`config.mk`:
```
export PLATFORM = asap7
export DESIGN_NAME = dmem_port_arbiter
export DESIGN_NICKNAME = d
export VERILOG_FILES = /design/src/rtl/dmem_port_arbiter.sv
export SDC_FILE = /design/constraint.sdc
export NUM_CORES = 1
export LEC_CHECK = 0
export ABC_AREA = 1
export BUFFER_PORTS_ARGS = -buffer_cell BUFx2_ASAP7_75t_R
export CORE_MARGIN = 1.2
export CORE_UTILIZATION = 52
export CORNER = BC
export CTS_CLUSTER_DIAMETER = 10
export DETAILED_ROUTE_END_ITERATION = 10
export PLACE_DENSITY = 0.83
export SLEW_MARGIN = 10
export SYNTH_ARGS = -nofsm -noshare
export SYNTH_HDL_FRONTEND = slang
export SYNTH_SLANG_ARGS = --single-unit
```
`constraint.sdc`:
```
# times in ps, capacitances in fF
create_clock -name clk -period 410 [get_ports clk]
set_clock_uncertainty 15 [all_clocks]
set_input_delay 82 -clock clk [delete_from_list [all_inputs] [get_ports clk]]
set_output_delay 82 -clock clk [all_outputs]
set_load 2 [all_outputs]
```
`src/rtl/dmem_port_arbiter.sv`:
```
// Shares the single-port data memory between the two M-stage lanes, serving lane 0 before lane 1,
// sequencing each multi-cycle access and holding both M-stage stalls until the bundle is done.
module dmem_port_arbiter #(
    parameter int AW      = 32,
    parameter int DW      = 32,
    parameter int MEM_LAT = 2
) (
    input  logic          clk,
    input  logic          rst,
    input  logic          req0,
    input  logic          req1,
    input  logic          we0,
    input  logic          we1,
    input  logic [AW-1:0] addr0,
    input  logic [AW-1:0] addr1,
    input  logic [DW-1:0] wdata0,
    input  logic [DW-1:0] wdata1,
    output logic          mem_en,
    output logic          mem_we,
    output logic [AW-1:0] mem_addr,
    output logic [DW-1:0] mem_wdata,
    input  logic [DW-1:0] mem_rdata,
    output logic [DW-1:0] rdata0,
    output logic [DW-1:0] rdata1,
    output logic          stallm,
    output logic          stallm2,
    output logic          busy
);

    localparam int            CW       = $clog2(MEM_LAT + 1);
    localparam logic [CW-1:0] CNT_INIT = CW'(MEM_LAT - 1);
    localparam logic [CW-1:0] CNT_ONE  = CW'(1);

    typedef enum logic [1:0] {
        IDLE  = 2'd0,
        ISSUE = 2'd1,
        WAIT  = 2'd2
    } state_t;

    state_t        state;
    state_t        state_nxt;
    logic [CW-1:0] cnt;
    logic          owner;
    logic          we_q;
    logic [1:0]    served;

    logic          pend0;
    logic          pend1;
    logic          sel_valid;
    logic          sel_lane;
    logic          req_own;
    logic          load_done;
    logic          done;

    assign pend0     = req0 & ~served[0];
    assign pend1     = req1 & ~served[1];
    assign stallm    = pend0 | pend1;
    assign stallm2   = stallm;
    assign busy      = (state != IDLE);

    // Lane 0 is the older instruction, so it always takes the port first.
    assign sel_valid = (state == IDLE) & (pend0 | pend1);
    assign sel_lane  = ~pend0;
    assign req_own   = owner ? req1 : req0;
    assign load_done = (state == WAIT) && (cnt == '0);
    assign done      = ((state == ISSUE) && we_q) || load_done;

    always_ff @(posedge clk or posedge rst) begin
        if (rst) begin
            state <= IDLE;
        end else begin
            state <= state_nxt;
        end
    end

    always_comb begin
        state_nxt = state;
        case (state)
            IDLE:    if (pend0 | pend1) state_nxt = ISSUE;
            ISSUE:   state_nxt = we_q ? IDLE : WAIT;
            WAIT:    if (cnt == '0) state_nxt = IDLE;
            default: state_nxt = IDLE;
        endcase
    end

    always_ff @(posedge clk or posedge rst) begin
        if (rst) begin
            cnt <= '0;
        end else if (state == ISSUE) begin
            cnt <= CNT_INIT;
        end else if ((state == WAIT) && (cnt != '0)) begin
            cnt <= cnt - CNT_ONE;
        end
    end

    // The memory command is launched straight from registers, so mem_en is high exactly in ISSUE.
    always_ff @(posedge clk or posedge rst) begin
        if (rst) begin
            mem_en    <= 1'b0;
            mem_we    <= 1'b0;
            mem_addr  <= '0;
            mem_wdata <= '0;
            owner     <= 1'b0;
            we_q      <= 1'b0;
        end else begin
            mem_en <= sel_valid;
            mem_we <= sel_valid & (sel_lane ? we1 : we0);
            if (sel_valid) begin
                owner     <= sel_lane;
                we_q      <= sel_lane ? we1 : we0;
                mem_addr  <= sel_lane ? addr1 : addr0;
                mem_wdata <= sel_lane ? wdata1 : wdata0;
            end
        end
    end

    // A flushed owner (req dropped mid-access) still finishes the access but is not marked served.
    always_ff @(posedge clk or posedge rst) begin
        if (rst) begin
            served <= 2'b00;
        end else if (!stallm) begin
            served <= 2'b00;
        end else if (done && req_own) begin
            served[owner] <= 1'b1;
        end
    end

    always_ff @(posedge clk or posedge rst) begin
        if (rst) begin
            rdata0 <= '0;
            rdata1 <= '0;
        end else if (load_done && req_own) begin
            if (owner) begin
                rdata1 <= mem_rdata;
            end else begin
                rdata0 <= mem_rdata;
            end
        end
    end

    a_we_qualified: assert property (@(posedge clk) disable iff (rst) mem_we |-> mem_en);
    a_en_single:    assert property (@(posedge clk) disable iff (rst) mem_en |=> !mem_en);

endmodule
```
==> results of run 1 <==
## area by class of cell
type                       instances  area share
inverter                         240     0.07459
clock inverter                     8    0.005166
sequential                       138      0.3707
tap                              104     0.02149
timing repair buffer             311      0.1653
clock buffer                      22     0.03058
multi-input combinational        418      0.2894
tie                              138     0.04277
## stage by stage
stage / total power [µW] / hold WS, ps / area, µm² / std cells
finish: 2792 / 19.38 / 141.1 / 1379
detailed placement: 2295 / 22.97 / 135.8 / 1348
floorplan: 1934 / 21.89 / 113.1 / 977
CTS: 2810 / 17.55 / 140.8 / 1378
global placement: 2278 / 22.80 / 135.8 / 1348
global route: 2899 / 16.94 / 141.1 / 1379
## path summary, 6_finish.rpt
path,from,end,cells after the start
setup / recovery,served[0],mem_addr[1],7
hold / removal,mem_rdata[3],rdata0[3],3
setup reg to reg,served[0],mem_addr[1],7
hold reg to reg,mem_addr[15],mem_addr[15],1
max in group asynchronous,rst,rdata1[12],3
min in group asynchronous,rst,rdata1[11],2
## synthesized netlist by cell type, drive strengths merged
library cell and count:
OAI21 130, NAND2 141, NOR2 71, AOI21 3
AND3 1, AND2 2, NOR3 1, DFFASRHQN 138
BUF 43, INV 240, OAI22 1, AO21 66
OA21 2, TIEHI 1
## registers in the layout, summed over array words and instances, names as in the netlist, 2 cells and up
signal,flops
rdata0,32
mem_wdata,32
mem_addr,32
rdata1,32
state,2
cnt,2
served,2
## power breakdown
group          total [µW]  internal (µW)  switching [µW]
registers             949            809             140
logic                1330            537             790
clock network         516            305             211
## logic make-up after synthesis
logic type      synth area share
flops                     0.4886
buf+inv                   0.1302
simple gates              0.1788
other cells            0.0004085
compound gates            0.2021
## per-layer routing
metal	wire length (µm)	vias to the layer above	track usage
M1	-	3160	-
M3	965	574	0.1775
M6	0	0	0
M7	0	-	0
M2	776	4128	0.2137
M5	141	2	0.03924
M4	400	153	0.07221
## critical path, cell delays in order (launching register included)
cell and delay [ps]:
DFFASRHQNx1_ASAP7_75t_R 51, NAND2x2_ASAP7_75t_R 16, BUFx6f_ASAP7_75t_R 23, BUFx16f_ASAP7_75t_R 32, NOR2x1_ASAP7_75t_R 19, AO21x1_ASAP7_75t_R 21
NAND2x1_ASAP7_75t_R 11, OAI21x1_ASAP7_75t_R 10
==> key figures, run 1 <==
CTS
  • Total of cells resized after clock tree synthesis: 0
  • H-tree levels: 4
  • Clock-pin slew reported for the worst setup and hold paths after clock tree synthesis: ~13 ps
  • CTS root buffer: BUFx4_ASAP7_75t_R
  • Number of sinks driven by the clock tree: around 140
  • Post-CTS setup buffer count: 0
  • Clock network latency to the later pin of the worst-skew pair: 61 ps
  • Hold-fix buffers at CTS: 0
  • Clock tree from TritonCTS: done
  • Number of clock buffers inserted by TritonCTS: 17
  • Worst-case clock buffer depth: 2

Layout
  • Count of fill cells added during filler insertion: 1100
  • Storage element area: ~52 µm²
  • Count of nets after finishing: around 1400
  • Multi-input gate area: around 41 µm²
  • Synth-to-layout area growth: 31.79%
  • Commonest cells after routing, fill and taps aside: BUFx2_ASAP7_75t_R (299), INVx1_ASAP7_75t_R (239), NAND2x1_ASAP7_75t_R (138), DFFASRHQNx1_ASAP7_75t_R (138), TIEHIx1_ASAP7_75t_R (138)
  • Util after Layout: 0.7051
  • Most common library cell in the layout ignoring fill and taps: BUFx2_ASAP7_75t_R
  • Proportion of layout cells with a drive suffix above 1: 0.2745
  • Number of antenna cells inserted: 0

Synthesis
  • Seq/Total Area, Yosys: 0.4886
  • Number of storage elements in the synthesis netlist: between 100 and 150
  • Average size of a mapped cell: ~0.13 µm²
  • Number of distinct library cell variants in the gate-level netlist after synthesis: 19
  • Gate count after technology mapping: 840
  • Post-synth top area share: 0.4886
  • Cell types occupying the most area after synthesis: DFFASRHQNx1_ASAP7_75t_R (49%), OAI21x1_ASAP7_75t_R (14%), NAND2x1_ASAP7_75t_R (11%)
  • Synth Cell Area: around 110 µm²
  • Cell taking the most area after synthesis: DFFASRHQNx1_ASAP7_75t_R
  • Count of synthesis-stage warnings from yosys: 1

Pwr
  • Leakage: 0.06236 µW
  • Power density over the cells: slightly below 20000 mW/mm²
  • Worst IR Drop VDD: around 4.6 mV

Global route
  • Global-route wire length before repair: around 3700 µm
  • Vias in the first global route: 7658
  • GR Overflow Total: 0
  • Pin count of the biggest net entering global routing: 132
  • Tot GR Track Use: 0.1006

Drt
  • Via/cell ratio: between 5 and 6
  • DRC viols: 0
  • Routed wire per std cell: ~1.7 µm
  • Total number of vias: around 8000
  • DR iter-0 viols: 236
  • Detailed-router iteration count before antenna repair: 3
  • Total wire length: about 2300 µm
  • Remaining antenna violation count: 0

STA
  • Number of failing setup endpoints in the final timing report: 0
  • Setup repair after global routing missed its margin: no
  • Worst setup slack after layout: approximately 120 ps
  • Maximum frequency from static timing analysis: around 3500 MHz
  • Count of pins over their slew limit: 0
  • Portion of the clock cycle consumed by the worst path in the final layout: 0.6995
  • Number of hold violations in the final report: 0
  • Min Clock Period, post-route: between 200 and 300 ps
  • Setup TNS: 0 ps
  • Normalized max-slew margin: 0.4351
  • Slew of the pin with the lowest slew margin: 180.8 ps

Critical path
  • Data required time at the worst endpoint: between 400 and 500 ps
  • Critical Path Start Type: flip-flop
  • Crit path max fanout: just under 90
  • Crit path arrival time: approximately 330 ps
  • Critical Path End Type: flip-flop
  • Internal reg-to-reg setup slack: 123 ps
  • Critical path type: reg2reg

Status
  • Status: finished, final reports clean

Place
  • RD Place Congestion: 0.5670
  • Placed wire-length estimate: 1823 µm
  • Minimum setup slack after placement: between 100 and 150 ps
  • Count of buffers inserted at the top-level ports: 298

Die
  • Count of boundary I/O pins: roughly 300
  • Core region area: 200.2 µm²
  • DIE AREA: roughly 280 µm²
  • Number of standard-cell rows in the floorplan: 52
  • Initial Utilization: 0.5350
  • Die Span Y: roughly 17 µm
  • Die X-Extent: 16.75 µm

Min path
  • Class of the tightest hold or removal check: in2reg

Flow run
  • Max-capacitance violation count: 0
Power figures use the tool's default switching activity.
==> run 2: changes to the inputs <==
==> constraint.sdc (replaced) <==
# times in ps, capacitances in fF
create_clock -name clk -period 270 [get_ports clk]
set_clock_uncertainty 15 [all_clocks]
set_input_delay 54 -clock clk [delete_from_list [all_inputs] [get_ports clk]]
set_output_delay 54 -clock clk [all_outputs]
set_load 2 [all_outputs]
==> run 2 against run 1 <==
  * The run now ends with slew limit, setup timing unresolved
  * Global-route usage up 0.37 points
  * Cell area up 2.9%
  * Via count up 2.5%
  * Non-clock buffer count up 50
  * Fmax down 4.9%
  * Sequential cell count unchanged
  * Sequential power up 52%
  * Largest cell class unchanged
  * Largest power group unchanged
  * Sequential share of layout area down 1.1 points
==> key figures, run 2 (synthesis results as in run 1) <==
Layout
  • Proportion of layout cells with a drive suffix above 1: 0.3024 (was 0.2745)
  • Synth-to-layout area growth: 35.67% (was 31.79%)
  • Most common library cell in the layout ignoring fill and taps: BUFx2_ASAP7_75t_R (unchanged)
  • Number of antenna cells inserted: 0 (unchanged)
  • Post-Layout Cell Count: 1430 (was 1379)
  • Count of nets after finishing: 1480 (was 1430)
  • Commonest cells after routing, fill and taps aside: BUFx2_ASAP7_75t_R (344), INVx1_ASAP7_75t_R (239), NAND2x1_ASAP7_75t_R (138), DFFASRHQNx1_ASAP7_75t_R (138), TIEHIx1_ASAP7_75t_R (138) (was BUFx2_ASAP7_75t_R (299), INVx1_ASAP7_75t_R (239), NAND2x1_ASAP7_75t_R (138), DFFASRHQNx1_ASAP7_75t_R (138), TIEHIx1_ASAP7_75t_R (138))

CTS
  • H-tree levels: 4 (unchanged)
  • Total of cells resized after clock tree synthesis: 0 (unchanged)
  • Worst-case clock buffer depth: 2 (unchanged)
  • Clock network latency to the later pin of the worst-skew pair: 61 ps (about the same)
  • CTS root buffer: BUFx4_ASAP7_75t_R (unchanged)
  • Clock tree from TritonCTS: done (unchanged)
  • Number of clock buffers inserted by TritonCTS: 17 (unchanged)
  • Clock-pin slew reported for the worst setup and hold paths after clock tree synthesis: 13 ps (about the same)
  • Number of sinks driven by the clock tree: 138 (unchanged)

Drt
  • Remaining antenna violation count: 0 (unchanged)
  • Total wire length: 2397 µm (was 2283 µm)
  • Routed wire per std cell: 1.676 µm (was 1.656 µm)
  • Detailed-router iteration count before antenna repair: 3 (unchanged)
  • Total number of vias: 8220 (was 8017)
  • Sum of routed wire segments on M2: 813 µm (was 776 µm)
  • Via/cell ratio: 5.748 (was 5.814)
  • Wire length on M3: 1052 µm (was 965 µm)
  • DRC viols: 0 (unchanged)
  • DR iter-0 viols: 164 (was 236)
  • Total M4 wirelength after detailed routing: 396 µm (was 400 µm)

Die
  • Die Span Y: 16.75 µm (unchanged)
  • Die X-Extent: 16.75 µm (unchanged)
  • Number of standard-cell rows in the floorplan: 52 (unchanged)
  • DIE AREA: 280.5 µm² (unchanged)
  • Initial Utilization: 0.5350 (unchanged)
  • Core region area: 200.2 µm² (unchanged)
  • Count of boundary I/O pins: 299 (unchanged)

Critical path
  • Critical Path End Type: flip-flop (unchanged)
  • Critical Path Start Type: flip-flop (unchanged)
  • Crit path arrival time: 341 ps (was 325 ps)
  • Critical path type: reg2reg (unchanged)
  • Crit path max fanout: 131 (was 89)
  • Data required time at the worst endpoint: 309 ps (was 448 ps)
  • Logic depth of the worst register-to-register path: 6 (was 7)

STA
  • Portion of the clock cycle consumed by the worst path in the final layout: 1.117 (was 0.6995)
  • Number of failing setup endpoints in the final timing report: 34 (was 0)
  • Worst setup slack after layout: -31.62 ps (was 123.2 ps)
  • Maximum frequency from static timing analysis: 3315 MHz (was 3487 MHz)
  • Setup repair after global routing missed its margin: no (unchanged)
  • Number of hold violations in the final report: 0 (unchanged)
  • Count of pins over their slew limit: 51 (was 0)
  • Normalized max-slew margin: -0.1260 (was 0.4351)
  • Slew of the pin with the lowest slew margin: 360.3 ps (was 180.8 ps)
  • Min Clock Period, post-route: 301.6 ps (was 286.8 ps)

Global route
  • Vias in the first global route: 7828 (was 7658)
  • Global-route wire length before repair: 3811 µm (was 3681 µm)
  • GR Overflow Total: 0 (unchanged)
  • Pin count of the biggest net entering global routing: 132 (unchanged)
  • Tot GR Track Use: 0.1043 (was 0.1006)

Place
  • Count of buffers inserted at the top-level ports: 298 (unchanged)
  • Total placed cells including tap cells: 1353 (was 1348)
  • Minimum setup slack after placement: 35.76 ps (was 119.8 ps)
  • RD Place Congestion: 0.5483 (was 0.5670)
  • Placed wire-length estimate: 1876 µm (was 1823 µm)

Status
  • Violations in the final reports: slew limit, setup timing
  • Status: finished with violations (was finished, final reports clean)

Pwr
  • Leakage: 0.06531 µW (was 0.06236 µW)
  • Power density over the cells: 29650 mW/mm² (was 19790 mW/mm²)
  • Worst IR Drop VDD: 10.70 mV (was 4.557 mV)

Flow run
  • Max-capacitance violation count: 0 (unchanged)

Min path
  • WHS Path Cells: 4 (was 3)
  • Class of the tightest hold or removal check: in2reg (unchanged)
==> run 2: cell count changes in the layout (fill, tap and decap cells not counted), sizes merged <==
| cell | change |
|---|---|
| BUF | +48 |
| INV | +3 |
==> run 2: final cells by class <==
| class | count | area (µm²) |
|---|---|---|
| Tie cell | 138 | 6.036 |
| Tap cell | 104 | 3.033 |
| Inverter | 240 | 10.53 |
| Fill cell | 1044 | 54.88 |
| Timing Repair Buffer | 361 | 27.56 |
| Clock buffer | 20 | 3.951 |
| Clock inverter | 11 | 1.021 |
| Sequential cell | 138 | 52.31 |
| Multi-Input combinational cell | 418 | 40.84 |
==> run 2: per-layer routing <==
metal / part of all wire / up-vias / GRT usage
M1: - / 3261 / -
M7: 0 / - / 0
M6: 0 / 0 / 0
M3: 0.44 / 611 / 0.1893
M5: 0.056 / 0 / 0.03708
M4: 0.17 / 152 / 0.07055
M2: 0.34 / 4196 / 0.2226
==> run 2: worst max-delay path, cell delays in order (launching register included) <==
cell and delay, ps:
DFFASRHQNx1_ASAP7_75t_R 50, NAND2x2_ASAP7_75t_R 18, BUFx24_ASAP7_75t_R 25, NOR2x1_ASAP7_75t_R 27, AO21x1_ASAP7_75t_R 23, NAND2x1_ASAP7_75t_R 12, OAI21x1_ASAP7_75t_R 10
==> run 2: worst paths after layout <==
kind	from	end	slack (ps)
min in group asynchronous	rst	rdata0[20]	8
setup reg to reg	served[0]	mem_addr[8]	-32
hold reg to reg	mem_wdata[2]	mem_wdata[2]	23
setup / recovery	served[0]	mem_addr[8]	-32
hold / removal	wdata1[30]	mem_wdata[30]	2
max in group asynchronous	rst	mem_wdata[15]	164
==> run 2: per-stage QoR <==
stage                     total power, µW  utilization  hold slack, ps  setup TNS, ps  instance area, µm²
after floorplan                      2933            -           21.89              0               113.1
after global placement               3492       0.6842           22.72              0               137.0
after detailed placement             3525       0.6842           22.98              0               137.0
after CTS                            4306       0.7236          0.5543              0               144.8
after global routing                 4461       0.7258         0.02525              0               145.3
final                                4307       0.7258           2.128         -658.0               145.3
==> run 2: power by group <==
part	switching, µW	internal (µW)	total, µW
sequential	214	1230	1440
clock	334	433	768
combinational	1220	882	2100
==> run 2: repair_timing <==
item / in CTS / in global routing
hold endpoints to repair: 82 / 6
setup buffers: 0 / 0
hold buffers: 40 / 6
setup endpoints to repair: 0 / 0
==> run 3: changes to the inputs <==
--- a/config.mk
+++ b/config.mk
@@ -8,11 +8,13 @@
 export ABC_AREA = 1
 export BUFFER_PORTS_ARGS = -buffer_cell BUFx2_ASAP7_75t_R
 export CORE_MARGIN = 1.2
-export CORE_UTILIZATION = 52
+export CORE_UTILIZATION = 53
 export CORNER = BC
+export CTS_BUF_LIST = BUFx4_ASAP7_75t_R
 export CTS_CLUSTER_DIAMETER = 10
 export DETAILED_ROUTE_END_ITERATION = 10
-export PLACE_DENSITY = 0.83
+export PLACE_DENSITY = 0.84
+export SKIP_LAST_GASP = 1
 export SLEW_MARGIN = 10
 export SYNTH_ARGS = -nofsm -noshare
 export SYNTH_HDL_FRONTEND = slang
==> run 3 against run 2 <==
  * The flow finishes with violations (hold timing)
  * Global-route usage rose by 0.11 points
  * Sequential cell count stayed put
  * Worst hold slack worse by 3.2 ps
  * Total power is 8.1% lower
  * Sequential power barely moved
  * Critical endpoint is now stallm2
  * Largest cell class unchanged
  * Largest power group unchanged
  * Highest routed layer unchanged
==> key figures, run 3 (synthesis results as in run 1) <==
Pwr
  • Relative contribution of the clock network to total power: 0.118 (was 0.178)
  • Leakage: 0.06290 µW (was 0.06531 µW)
  • Reported net switching power: 1722 µW (was 1765 µW)
  • Power density over the cells: 27770 mW/mm² (was 29650 mW/mm²)
  • Sequential power share: 0.363 (was 0.335)
  • Worst IR Drop VDD: 8.606 mV (was 10.70 mV)
  • Internal Power: 2236 µW (was 2542 µW)
  • Sw frac: 0.4351 (was 0.4097)
  • Share of power burned in combinational logic: 0.519 (was 0.487)
  • Design Power: 3959 µW (was 4307 µW)

Critical path
  • Logic depth of the worst register-to-register path: 8 (was 6)
  • Critical Path End Type: primary output (was flip-flop)
  • Crit path arrival time: 178 ps (was 341 ps)
  • End of the worst register-to-register path: rdata0[26] (was mem_addr[8])
  • Data required time at the worst endpoint: 201 ps (was 309 ps)
  • Source of the worst register-to-register timing path: state[0] (was served[0])
  • Critical path startpoint: served[0] (unchanged)
  • Critical Path Start Type: flip-flop (unchanged)
  • Crit path max fanout: 5 (was 131)
  • Critical path type: reg2out (was reg2reg)
  • Internal reg-to-reg setup slack: 35 ps (was -32 ps)

CTS
  • Clock network latency to the later pin of the worst-skew pair: 54 ps (was 61 ps)
  • Number of sinks driven by the clock tree: 138 (unchanged)
  • Clock tree from TritonCTS: done (unchanged)
  • Worst-case clock buffer depth: 2 (unchanged)
  • Clock-pin slew reported for the worst setup and hold paths after clock tree synthesis: 17 ps (was 13 ps)
  • H-tree levels: 4 (unchanged)
  • Number of clock buffers inserted by TritonCTS: 17 (unchanged)
  • CTS root buffer: BUFx4_ASAP7_75t_R (unchanged)

Die
  • Count of boundary I/O pins: 299 (unchanged)
  • Core region area: 198.6 µm² (was 200.2 µm²)
  • Initial Utilization: 0.5391 (was 0.5350)
  • Die Span Y: 16.61 µm (was 16.75 µm)
  • Die X-Extent: 16.61 µm (was 16.75 µm)
  • DIE AREA: 276.0 µm² (was 280.5 µm²)
  • Number of standard-cell rows in the floorplan: 52 (unchanged)

STA
  • Maximum frequency from static timing analysis: 4046 MHz (was 3315 MHz)
  • Count of pins over their slew limit: 0 (was 51)
  • Portion of the clock cycle consumed by the worst path in the final layout: 0.9153 (was 1.117)
  • Setup TNS: 0 ps (was -658.0 ps)
  • Normalized max-slew margin: 0.5862 (was -0.1260)
  • Final Hold Slack: -1.041 ps (was 2.128 ps)
  • Number of hold violations in the final report: 4 (was 0)
  • Setup repair after global routing missed its margin: no (unchanged)
  • Min Clock Period, post-route: 247.1 ps (was 301.6 ps)
  • Number of failing setup endpoints in the final timing report: 0 (was 34)
  • Slew of the pin with the lowest slew margin: 132.4 ps (was 360.3 ps)

Global route
  • Pin count of the biggest net entering global routing: 73 (was 132)
  • Vias in the first global route: 7736 (was 7828)
  • GR Overflow Total: 0 (unchanged)
  • Peak-usage layer in the global routing report: M2 (unchanged)
  • M2 global-route usage: 0.2295 (was 0.2226)
  • Routing usage on M3: 0.1854 (was 0.1893)
  • Tot GR Track Use: 0.1054 (was 0.1043)
  • M4 Resource Use GR: 0.06998 (was 0.07055)
  • Global-route wire length before repair: 3789 µm (was 3811 µm)

Drt
  • Remaining antenna violation count: 0 (unchanged)
  • Routed wire per std cell: 1.658 µm (was 1.676 µm)
  • Via/cell ratio: 5.761 (was 5.748)
  • Sum of routed wire segments on M2: 783 µm (was 813 µm)
  • Detailed-router iteration count before antenna repair: 4 (was 3)
  • DR iter-0 viols: 153 (was 164)
  • Total wire length: 2356 µm (was 2397 µm)
  • DRC viols: 0 (unchanged)
  • Total M4 wirelength after detailed routing: 415 µm (was 396 µm)
  • Total number of vias: 8186 (was 8220)
  • Wire length on M3: 1021 µm (was 1052 µm)

Place
  • Total placed cells including tap cells: 1359 (was 1353)
  • Placed wire-length estimate: 1888 µm (was 1876 µm)
  • RD Place Congestion: 0.5626 (was 0.5483)
  • Count of buffers inserted at the top-level ports: 298 (unchanged)

Layout
  • Multi-input gate area: 40.84 µm² (unchanged)
  • Proportion of layout cells with a drive suffix above 1: 0.2976 (was 0.3024)
  • Count of nets after finishing: 1472 (was 1480)
  • Number of antenna cells inserted: 0 (unchanged)
  • Commonest cells after routing, fill and taps aside: BUFx2_ASAP7_75t_R (330), INVx1_ASAP7_75t_R (239), NAND2x1_ASAP7_75t_R (138), DFFASRHQNx1_ASAP7_75t_R (138), TIEHIx1_ASAP7_75t_R (138) (was BUFx2_ASAP7_75t_R (344), INVx1_ASAP7_75t_R (239), NAND2x1_ASAP7_75t_R (138), DFFASRHQNx1_ASAP7_75t_R (138), TIEHIx1_ASAP7_75t_R (138))
  • Post-Layout Cell Count: 1421 (was 1430)
  • Synth-to-layout area growth: 33.11% (was 35.67%)
  • Most common library cell in the layout ignoring fill and taps: BUFx2_ASAP7_75t_R (unchanged)
  • Storage element area: 52.31 µm² (unchanged)
  • Count of fill cells added during filler insertion: 1057 (was 1044)

Status
  • Violations in the final reports: hold timing (was slew limit, setup timing)
  • Status: finished with violations (unchanged)

Flow run
  • Max-capacitance violation count: 0 (unchanged)

Min path
  • Class of the tightest hold or removal check: in2async (was in2reg)
## run 3: cell types whose count changed in the layout (fill, tap and decap cells not counted), sizes merged
cell and delta:
BUF -11, INV +2
## run 3: how the worst max path moves through the flow
stage	to	slack (ps)	cells past startpoint
global route	stallm2	15	4
CTS	stallm2	20	4
detailed placement	rdata0[22]	42	8
global placement	we_q	40	7
floorplan	rdata1[10]	67	8
finish	stallm2	23	4
## run 3: metrics by stage
step	util	hold slack, ps	area (µm²)	setup slack (ps)
CTS	0.7176	4.695	142.5	20.24
detailed placement	0.6921	22.98	137.5	42.08
global route	0.7176	0.8970	142.5	15.27
finish	0.7176	-1.041	142.5	22.87
floorplan	-	21.89	113.1	67.00
global placement	0.6921	22.79	137.5	40.27
## run 3: worst max-delay path, stage by stage, from the launching register on
cell	delay, ps
DFFASRHQNx1_ASAP7_75t_R	52
NAND2x2_ASAP7_75t_R	16
OA21x2_ASAP7_75t_R	27
INVx1_ASAP7_75t_R	11
BUFx2_ASAP7_75t_R	17
## run 3: repair_timing
item,in CTS,in global routing
hold buffers,32,0
gates resized for setup,0,0
hold endpoints to repair,64,0
setup buffers,0,0
## run 3: final cells by class
| class | count | area share |
|---|---|---|
| Inverter | 240 | 0.07385 |
| Timing Repair Buffer | 353 | 0.1899 |
| Sequential cell | 138 | 0.3670 |
| Clock buffer | 17 | 0.01217 |
| Clock inverter | 13 | 0.006956 |
| Multi-Input combinational cell | 418 | 0.2865 |
| Tie cell | 138 | 0.04235 |
| Tap cell | 104 | 0.02128 |
## run 3: power by group through the flow
stage	clock, µW	sequential (µW)	combinational [µW]
5_1_grt	495	1460	2170
3_3_place_gp	0	1450	2030
6_report	467	1440	2060
3_5_place_dp	0	1450	2060
4_1_cts	474	1440	2070
2_1_floorplan	0	1430	1510
## run 3: metal layers
metal  vias up  part of all wire
M1        3244                 -
M2        4171              0.33
M3         621              0.43
M4         150              0.18
M5           0             0.057
M6           0                 0
M7           -                 0
